===== src/rtl/ads1672_pkg.sv =====
// rtl/ads1672_pkg.sv - shared types and constants for the ADS1672 transmit model
//
// Contents:
//   tx_state_e             transmit FSM states (IDLE, CONVERT, DRDY, SHIFT)
//   ADS1672_DATA_WIDTH     default sample width in bits
//   ADS1672_CONV_CYCLES    default conversion time in clk cycles
//   ADS1672_MSB_FIRST      serial bit order of the ADS1672 data port
//   ads1672_cnt_width()    counter width for a modulus, never less than 1
package ads1672_pkg;

    typedef enum logic [1:0] {
        ST_IDLE    = 2'd0,
        ST_CONVERT = 2'd1,
        ST_DRDY    = 2'd2,
        ST_SHIFT   = 2'd3
    } tx_state_e;

    localparam int ADS1672_DATA_WIDTH  = 24;
    localparam int ADS1672_CONV_CYCLES = 16;
    localparam bit ADS1672_MSB_FIRST   = 1'b1;

    function automatic int ads1672_cnt_width(input int n);
        return (n > 1) ? $clog2(n) : 1;
    endfunction

endpackage


===== src/rtl/ads1672_piso.sv =====
// rtl/ads1672_piso.sv - parallel-load shift register with bit counter
//
// Ports:
//   clk, rst    clock, synchronous active-high reset
//   load        capture load_data, clear bit counter (wins over shift)
//   shift       advance one bit toward the output, zero fill
//   load_data   WIDTH-bit parallel word
//   msb         current output bit, taken straight from the register
//   last        the bit on msb is the final bit of the word
//
// After WIDTH shifts the register holds all zeros, so msb idles low
// without any extra gating.
module ads1672_piso
    import ads1672_pkg::*;
#(
    parameter int WIDTH = ADS1672_DATA_WIDTH
) (
    input  logic             clk,
    input  logic             rst,
    input  logic             load,
    input  logic             shift,
    input  logic [WIDTH-1:0] load_data,
    output logic             msb,
    output logic             last
);

    localparam int CNT_W = ads1672_cnt_width(WIDTH);

    logic [WIDTH-1:0] sr_q, sr_d;
    logic [CNT_W-1:0] cnt_q, cnt_d;

    always_comb begin
        sr_d  = sr_q;
        cnt_d = cnt_q;
        if (load) begin
            sr_d  = load_data;
            cnt_d = '0;
        end else if (shift) begin
            sr_d  = ADS1672_MSB_FIRST ? {sr_q[WIDTH-2:0], 1'b0} : {1'b0, sr_q[WIDTH-1:1]};
            cnt_d = (cnt_q == CNT_W'(WIDTH - 1)) ? '0 : cnt_q + 1'b1;
        end
    end

    always_ff @(posedge clk) begin
        if (rst) begin
            sr_q  <= '0;
            cnt_q <= '0;
        end else begin
            sr_q  <= sr_d;
            cnt_q <= cnt_d;
        end
    end

    assign msb  = ADS1672_MSB_FIRST ? sr_q[WIDTH-1] : sr_q[0];
    assign last = (cnt_q == CNT_W'(WIDTH - 1));

endmodule


===== config.mk =====
export PLATFORM = ihp-sg13g2
export DESIGN_NAME = ads1672_piso
export DESIGN_NICKNAME = d
export VERILOG_FILES = /design/src/rtl/ads1672_pkg.sv /design/src/rtl/ads1672_piso.sv
export SDC_FILE = /design/constraint.sdc
export NUM_CORES = 1
export LEC_CHECK = 0
export ABC_AREA = 1
export ABC_CLOCK_PERIOD_IN_PS = 1800
export BUFFER_PORTS_ARGS = -buffer_cell sg13g2_buf_2
export CAP_MARGIN = 10
export CORE_MARGIN = 24
export CORE_UTILIZATION = 40
export DETAILED_ROUTE_END_ITERATION = 7
export GPL_ROUTABILITY_DRIVEN = 0
export PLACE_DENSITY_LB_ADDON = 0.12
export SYNTH_ARGS = -nofsm -noshare
export SYNTH_HDL_FRONTEND = slang
export SYNTH_SLANG_ARGS = --single-unit

===== constraint.sdc =====
create_clock -name clk -period 1.8 [get_ports clk]
set_input_delay 0.18 -clock clk [delete_from_list [all_inputs] [get_ports clk]]
set_output_delay 0.18 -clock clk [all_outputs]
set_load 0.05 [all_outputs]

# After elaboration in Yosys (flattened, before gate mapping)
# Index checks and enable logic that the tools add are counted.
# W data, S select, Z words.
dict set report word_totals {
  reg_bits 29
  out_inout_bits 2
  wordCells 9
}
dict set report op_classes {
  addsub 1
  eq_ne 1
  mux 3
  n_reduce_logical 2
}
# cell count
set op_table {}
lappend op_table {{$mux W24} 2}
lappend op_table {{$add A5 B1 Y5 const B} 1}
lappend op_table {{$eq A5 B5 Y1 const B} 1}
lappend op_table {{$mux W5} 1}
lappend op_table {{$reduce_bool A2 Y1} 1}
lappend op_table {{$reduce_or A2 Y1} 1}

# Depth between registers and ports, before layout
# Gate-level depths: netlist of the first run.
dict set report depth {
  word_depth 2
  ltp_mapped 7
  ltp_nobuf 5
}

# Least setup slack after synthesis of the first run
# Ideal clock, no wire load.
dict set report synth_path {
  kind {register to output}
  startpoint {reg cnt_q[2]}
  endpoint {out last}
  t_arrival_ns 0.777
  required_ns 1.620
  slack_ns 0.843
  path_stages_with_launch 3
  n_path_buf 0
  cell_sequence {dfrbpq_1 nand2_1 nor3_1}
}
dict set report synth_between {
  elab_chain_len 1
}
# item line
set synth_rtl {}
lappend synth_rtl {{start: declaration} ads1672_piso.sv:30} ;# logic [CNT_W-1:0] cnt_q, cnt_d;
lappend synth_rtl {{start signal: assignment} ads1672_piso.sv:50} ;# cnt_q <= cnt_d;
lappend synth_rtl {{$eq A5 B5 Y1} ads1672_piso.sv:55} ;# assign last = (cnt_q == CNT_W'(WIDTH - 1));
lappend synth_rtl {{end: declaration} ads1672_piso.sv:24} ;# output logic last
# No other way between the ends.

# Worst setup path in the final report of the first run
# Same ends and word-level chain as after synthesis.

==> impl_metrics.tcl, run 1 <==
set metrics [dict create \
    drv_slew 0 \
    drv_fanout 0 \
    rows 20 \
    fin_crit_sh_pct 55.5 \
    antenna_left 0 \
    synth-seq-cells 29 \
    clk_latency_ns 0.22 \
    synth_comb_area_leader "simple AND/OR/NAND/NOR gates" \
    portBuffers 29 \
    die_w_um 129 \
    powerDensity_nw_per_um2 424 \
    finalHoldViolations 0 \
    fin_worst_skew_ns 0.00425 \
    drt-initial-drc-count 71 \
    clock_sinks 29 \
    p_int_mw 1.13 \
    vdd_drop_max_mv 2.19 \
    syn_area_um2 2630 \
    setup_viol 0 \
    critPathSlowestCell "dfrbpq_1" \
    tritoncts "done" \
    start_kind "flop" \
    grt_max_degree 9 \
    yosysWarnings 1 \
    rsz0062_at_grt "false" \
    synth_mux_area_share_pct 0 \
    synth-seq-area-share_pct 54.0 \
    min_path_type "in2reg" \
    hpwl_um 3840 \
    crit_path_max_incr_delay_ns 0.22 \
    via_per_inst 5.02 \
    design.portCount 30 \
    synthCells 174 \
    critPathKind "reg2out" \
    setup_tns_ns 0 \
    path_cells "nand2_1, nor3_1, buf_2" \
    synth_xor_area_share_pct 0 \
    coreArea_um2 6100 \
    nets 271 \
    relSlewSlack_pct 92.0 \
    maxCapViolations 0 \
    root_buffer "buf_4" \
    synth_compound_area_share_pct 14.0 \
    clkSlewWorstSetupHoldPaths_ns 0.04 \
    worst_pin_slew_ns 0.201 \
    clock.fmax_mhz 1000 \
    required_ns 1.62 \
    postCtsSetupBuffers 0 \
    globalRouteOverflowTotal 0 \
    drive_gt1_share_pct 16.4 \
    cts_resized 0 \
    numCtsBuffers 9 \
    h-tree-depth 3 \
    outcome "completed" \
    yosys.area_share.simple_pct 23.2 \
    fin_util_pct 52.4 \
    synthToLayoutAreaGrowth_pct 21.5 \
    dieArea_um2 16700 \
    num_antenna_cells 0 \
    critPathMaxFanout 5 \
    p_switching_mw 0.222 \
    dr.pass1.iters 4 \
    crit_arrival_ns 0.82 \
    syn_avg_cell_area_um2 15.1 \
    rr_startpoint "cnt_q[0]$_SDFFE_PP0P_" \
    finalCriticalPeriod_ns 1.00 \
    grt_first_pass_wirelength_um 7610 \
    critPathLaunch "cnt_q[2]$_SDFFE_PP0P_" \
    grt_pass1_vias 1235 \
    grtUsageTotal_pct 4.45 \
    cts_buffer_depth 2 \
    die_h_um 129 \
    synth_ff_type "dfrbpq_1" \
    netSwitchingFraction_pct 16.4 \
    via_count 1225 \
    min_from "rst" \
    wl_per_cell_um 20.0 \
    hold_buffers 0 \
    pwr-share-seq_pct 67.6 \
    routed_wl_um 4890 \
    pwr-share-clk_pct 25.5 \
    synth_cell_types 17 \
    antenna_found_initial 0 \
    drc 0 \
    combPwrFrac_pct 6.9 \
    tap_cells 0 \
    power_leakage_nw 190 \
    endpoint_kind "output port" \
    start_util_pct 43.2 \
]
[metrics by stage]
stage / hold WS [ns] / cell area (um^2) / total power [mW] / std cells / worst slack [ns]
floorplan: 0.280 / 2830 / 0.985 / 202 / 0.843
global placement: 0.288 / 3050 / 1.01 / 232 / 0.749
detailed placement: 0.293 / 3050 / 1.02 / 232 / 0.719
CTS: 0.135 / 3200 / 1.36 / 244 / 0.782
global route: 0.129 / 3200 / 1.41 / 244 / 0.716
finish: 0.146 / 3200 / 1.35 / 244 / 0.800
[layer usage]
metal   track usage [%]  routed length (um)  up-vias
Metal1                -                   -      688
Metal3             6.85                2040       17
Metal5                0                  12        -
Metal2             11.5                2820      515
Metal4                0                  20        5
[placed cells by master (no fill, tap or decap), drive strengths merged]
master  synthesis  final
a21oi          13     13
nand2          41     41
buf            10     49
nand3           1      1
nor2           17     17
dfrbpq         29     29
inv            18     21
tiehi           1     29
o21ai          12     12
nor3            4      4
a22oi          13     13
nand2b          1      1
nor2b          14     14
[path summary, 6_finish.rpt]
path                            depth (start not counted)  slack, ns                     to
worst max register to register                          5       0.95  cnt_q[4]$_SDFFE_PP0P_
worst min-delay path                                    2       0.15  sr_q[13]$_SDFFE_PP0P_
worst max-delay path                                    3       0.80                   last
worst min register to register                          2       0.31  sr_q[12]$_SDFFE_PP0P_
[sequential cells by signal, indices dropped and copies added (netlist names)]
| name | flops |
|---|---|
| sr_q | 24 |
| cnt_q | 5 |
[kinds of logic (layout without fill, tap and decap cells)]
family / Yosys count / count (layout)
compound gates: 38 / 38
other cells: 1 / 29
simple gates: 78 / 78
buf+inv: 28 / 70
flops: 29 / 29
[power by group through the flow]
stage               logic, mW  registers [mW]  clock network (mW)
detailed placement     0.0918           0.925                   0
finish                 0.0928           0.916               0.345
global route            0.106           0.917               0.390
CTS                    0.0924           0.916               0.355
floorplan              0.0608           0.924                   0
global placement       0.0903           0.924                   0
[synth_stat cells (2+ instances only)]
master | count | area, um^2
a21oi_1 | 13 | 118
buf_1 | 5 | 36.3
buf_4 | 3 | 43.5
nor2b_1 | 14 | 127
a22oi_1 | 13 | 141
nand2_1 | 40 | 290
dfrbpq_1 | 29 | 1420
buf_8 | 2 | 47.2
nor2_1 | 16 | 116
nor3_1 | 4 | 36.3
inv_1 | 18 | 98.0
o21ai_1 | 12 | 109
[final cells by class]
cell class,instances,area (um^2)
fillers,377,2900
flip-flops and latches,29,1420
multi-input cells,116,978
repair buffers,40,343
tie cells,29,210
clock buffers,9,131
inverters,18,98.0
clock inverters,3,16.3
[critical path: cells and delay by family, from the launching register on]
family / cells / cell delay, ns
simple gates: 2 / 0.21
flops: 1 / 0.22
buf+inv: 1 / 0.17
(Power assumes the default switching activity.)
==> run 2: changes to the inputs <==
ABC_CLOCK_PERIOD_IN_PS = 1000   (was 1800)
clock period = 1 ns   (was 1.8 ns; I/O delays follow)
==> impl_metrics.tcl, run 2 (same netlist as run 1, synthesis figures left out) <==
set metrics [dict create \
    outcome "completed" \
    dpl_cell_area_um2 3080 \
    relSlewSlack_pct 92.9 \
    largest_register "sr_q" \
    num_antenna_cells 0 \
    power.total_mw 2.44 \
    vdd_drop_max_mv 10.9 \
    fin_worst_skew_ns 0.00293 \
    via_count 1219 \
    hold_buffers 0 \
    hold-worst-slack_ns 0.0389 \
    stdcell_count 245 \
    wl_metal2_um 2620 \
    root_buffer "buf_4" \
    antenna_found_initial 0 \
    critPathSlowestCell "dfrbpq_2" \
    critPathMaxFanout 5 \
    route.metal4.wl_um 7 \
    largest_reg_flops 24 \
    min_path_type "in2reg" \
    critPathKind "reg2out" \
    worst-path-buf-inv 1 \
    routed_wl_um 4720 \
    power_leakage_nw 189 \
    drt-initial-drc-count 52 \
    coreArea_um2 6100 \
    via_per_inst 4.98 \
    cts_buffer_depth 2 \
    grt_first_pass_wirelength_um 7570 \
    drive_gt1_share_pct 18.0 \
    crit_arrival_ns 0.79 \
    rsz0062_at_grt "false" \
    setup_tns_ns 0 \
    die_h_um 129 \
    clk_latency_ns 0.22 \
    h-tree-depth 3 \
    synthToLayoutAreaGrowth_pct 22.8 \
    powerDensity_nw_per_um2 755 \
    dieArea_um2 16700 \
    drv_fanout 0 \
    design.portCount 30 \
    start_util_pct 43.2 \
    final_cell_mix "nand2_1, buf_2, tiehi" \
    globalRouteOverflowTotal 0 \
    crit_path_max_incr_delay_ns 0.21 \
    worst_pin_slew_ns 0.178 \
    portBuffers 29 \
    wl_metal3_um 2090 \
    grt_pass1_vias 1313 \
    rows 20 \
    grt_max_degree 9 \
    grtUsageTotal_pct 4.29 \
    hpwl_um 3660 \
    endpoint_kind "output port" \
    antenna_left 0 \
    maxCapViolations 0 \
    reg_top3 "sr_q: 24 flops, cnt_q: 5 flops" \
    tap_cells 0 \
    dr.pass1.iters 4 \
    top_layer "Metal4" \
    start_kind "flop" \
    nets 272 \
    finalCriticalPeriod_ns 0.892 \
    tritoncts "done" \
    wl_per_cell_um 19.3 \
    fin_area_um2 3230 \
    layout_commonest_cell "nand2_1" \
    clock.fmax_mhz 1120 \
    clkSlewWorstSetupHoldPaths_ns 0.04 \
    crit_family "simple AND/OR/NAND/NOR gates" \
    path_cells "nand2_1, nor3_1, buf_4" \
    finalHoldViolations 0 \
    fin_crit_sh_pct 89.2 \
    required_ns 0.90 \
    die_w_um 129 \
    clock_sinks 29 \
    numCtsBuffers 9 \
    setup_viol 0 \
    drv_slew 0 \
    placed_cells 233 \
    drc 0 \
]
-- run 2: cell count changes in the layout (fill, tap and decap cells not counted) --
cell | before | now
buf_2 | 29 | 30
buf_8 | 0 | 1
buf_1 | 11 | 9
dfrbpq_1 | 29 | 28
dfrbpq_2 | 0 | 1
buf_4 | 9 | 10
-- run 2: through the flow --
step / setup slack, ns / utilization (%)
2_1_floorplan: 0.123 / -
3_3_place_gp: 0.196 / 50.5
3_5_place_dp: 0.161 / 50.5
4_1_cts: 0.0681 / 52.9
5_1_grt: 0.0321 / 53.0
6_report: 0.108 / 53.0
-- run 2: worst register-to-register path, delay by kind of cell, from the launching register on --
family	cells	stage delay, ns
simple gates	5	0.50
flops	1	0.20
-- run 2: power breakdown --
part / switching [mW] / internal, mW
clock network: 0.281 / 0.337
registers: 0.0173 / 1.63
logic: 0.0988 / 0.0734
total: 0.397 / 2.04
-- run 2: layer usage --
metal | vias up | GRT usage, %
Metal1 | 692 | -
Metal3 | 4 | 6.80
Metal2 | 523 | 10.8
Metal5 | - | 0
Metal4 | 0 | 0
-- run 2: path summary, 6_finish.rpt --
path,endpoint,slack (ns),startpoint,cells after the start
max,last,0.11,cnt_q[2]$_SDFFE_PP0P_,3
min,sr_q[15]$_SDFFE_PP0P_,0.04,rst,2
max reg2reg,cnt_q[4]$_SDFFE_PP0P_,0.18,cnt_q[0]$_SDFFE_PP0P_,5
min reg2reg,cnt_q[3]$_SDFFE_PP0P_,0.30,cnt_q[3]$_SDFFE_PP0P_,2
-- run 2: repair_timing --
| item | CTS | global route |
|---|---|---|
| setup buffers | 0 | 0 |
| gates resized for setup | 0 | 2 |
| setup endpoints to repair | 0 | 1 |
-- run 2: area by class of cell --
class                           instances  area, um^2
Multi-Input combinational cell        116         978
Clock buffer                            9         131
Fill cell                             369        2860
Sequential cell                        29        1420
Tie cell                               29         210
Timing Repair Buffer                   41         376
Clock inverter                          3        16.3
Inverter                               18        98.0
==> run 3: changes to the inputs <==
BUFFER_PORTS_ARGS = not set   (was -buffer_cell sg13g2_buf_2)
CELL_PAD_IN_SITES_DETAIL_PLACEMENT = 0   (was not set)
CELL_PAD_IN_SITES_GLOBAL_PLACEMENT = 1   (was not set)
DONT_BUFFER_PORTS = 1   (was not set)
SETUP_SLACK_MARGIN = 0.4   (was not set)
==> impl_metrics.tcl, run 3 (same netlist as run 1, synthesis figures left out) <==
set metrics [dict create \
    hold_buffers 1 \
    drt-initial-drc-count 46 \
    min_from "rst" \
    drv_slew 0 \
    critPathLaunch "cnt_q[2]$_SDFFE_PP0P_" \
    clock_sinks 29 \
    worst-path-buf-inv 1 \
    worst_pin_slew_ns 0.168 \
    power_leakage_nw 197 \
    tritoncts "done" \
    critPathMaxFanout 2 \
    grt_use_metal2_pct 11.2 \
    drc 0 \
    clk_latency_ns 0.22 \
    metal3_usage_pct 7.46 \
    fin_area_um2 3140 \
    dr.pass1.iters 4 \
    critPathKind "reg2out" \
    setup_ws_ns 0.197 \
    wl_per_cell_um 22.2 \
    crit_arrival_ns 0.70 \
    via_count 1184 \
    root_buffer "buf_4" \
    cts_buffer_depth 2 \
    maxCapViolations 0 \
    die_w_um 129 \
    grt_pass1_vias 1243 \
    powerDensity_nw_per_um2 784 \
    largest_register "sr_q" \
    hold-worst-slack_ns -0.0701 \
    vdd_drop_max_mv 19.0 \
    crit_family "flip-flops" \
    layout_commonest_cell "nand2_1" \
    min_path_cells 1 \
    synthToLayoutAreaGrowth_pct 19.2 \
    rsz0062_at_grt "true" \
    portBuffers 0 \
    dieArea_um2 16700 \
    via_per_inst 5.29 \
    required_ns 0.90 \
    finalCriticalPeriod_ns 0.803 \
    metal4_usage_pct 0 \
    fin_crit_sh_pct 80.3 \
    n_fill_cell 355 \
    hpwl_um 3600 \
    clock.fmax_mhz 1240 \
    power.total_mw 2.46 \
    critPathSlowestCell "dfrbpq_2" \
    largest_reg_flops 24 \
    routed_wl_um 4970 \
    grt_max_degree 28 \
    stdcell_count 224 \
    placed_cells 199 \
    start_util_pct 43.2 \
    setup_tns_ns 0 \
    grt_first_pass_wirelength_um 7930 \
    failed_checks "negative hold slack" \
    tap_cells 0 \
    grt.busiest_layer "Metal2" \
    rr_startpoint "cnt_q[1]$_SDFFE_PP0P_" \
    dpl_cell_area_um2 2810 \
    drive_gt1_share_pct 17.4 \
    globalRouteOverflowTotal 0 \
    die_h_um 129 \
    drv_fanout 0 \
    grtUsageTotal_pct 4.55 \
    antenna_found_initial 0 \
    fin_worst_skew_ns 0.00446 \
    preCtsSetupSlack_ns 0.211 \
    path_cells "nand2_2, nor3_2, buf_8" \
    reg2reg_depth 6 \
    relSlewSlack_pct 93.3 \
    coreArea_um2 6100 \
    antenna_left 0 \
    design.portCount 30 \
    outcome "complete, but fails checks" \
    reg_top3 "sr_q: 24 flops, cnt_q: 5 flops" \
    h-tree-depth 3 \
    finalHoldViolations 24 \
    crit_cells 3 \
    min_path_type "in2reg" \
    num_antenna_cells 0 \
    rows 20 \
    start_kind "flop" \
    crit_path_max_incr_delay_ns 0.19 \
    fin_util_pct 51.5 \
    endpoint_kind "output port" \
    clkSlewWorstSetupHoldPaths_ns 0.04 \
    numCtsBuffers 9 \
    final_cell_mix "nand2_1, tiehi, dfrbpq_1" \
    setup_viol 0 \
    nets 247 \
]
[run 3: cell count changes in the layout (fill, tap and decap cells not counted), moves of 2 or more]
cell / change
buf_2: -28
nand2_1: -9
nand2_2: +9
buf_1: +5
dfrbpq_1: -5
dfrbpq_2: +5
nor3_1: -3
nor3_2: +3
inv_1: -2
nor2b_1: -2
nor2b_2: +2
[run 3: what timing repair did]
| item | 4_1_cts | 5_1_grt |
|---|---|---|
| setup buffers | 6 | 2 |
| setup endpoints to repair | 5 | 9 |
| pin swaps | 5 | 5 |
| gates resized for setup | 11 | 7 |
| hold endpoints to repair | 25 | 24 |
[run 3: worst reg2reg max path, delay by kind of cell, from the launching register on]
kind	cells	stage delay [ns]
buffers and inverters	1	0.08
DFF	1	0.19
and+or+nand+nor	5	0.38
[run 3: worst paths after layout]
| path | endpoint | slack [ns] |
|---|---|---|
| worst max-delay path | last | 0.20 |
| worst min-delay path | sr_q[15]$_SDFFE_PP0P_ | -0.07 |
| worst max register to register | cnt_q[4]$_SDFFE_PP0P_ | 0.22 |
| worst min register to register | sr_q[12]$_SDFFE_PP0P_ | 0.30 |
[run 3: layout make-up]
class                           count  area (um^2)  share of cell area [%]
Tie cell                           29          210                    6.71
Inverter                           18          105                    3.35
Clock inverter                      3         16.3                   0.521
Sequential cell                    29         1430                    45.6
Multi-Input combinational cell    116         1050                    33.3
Timing Repair Buffer               16          169                    5.38
Clock buffer                       13          160                    5.09
[run 3: power breakdown]
part	switching, mW	internal [mW]	total (mW)
combinational	0.0727	0.0495	0.122
clock	0.302	0.382	0.684
sequential	0.0191	1.63	1.65
[run 3: per-layer routing]
layer	part of all wire [%]	routed length [um]	vias up
Metal1	-	-	648
Metal2	53	2610	518
Metal3	45	2250	18
Metal4	2.3	112	0
Metal5	0	0	-
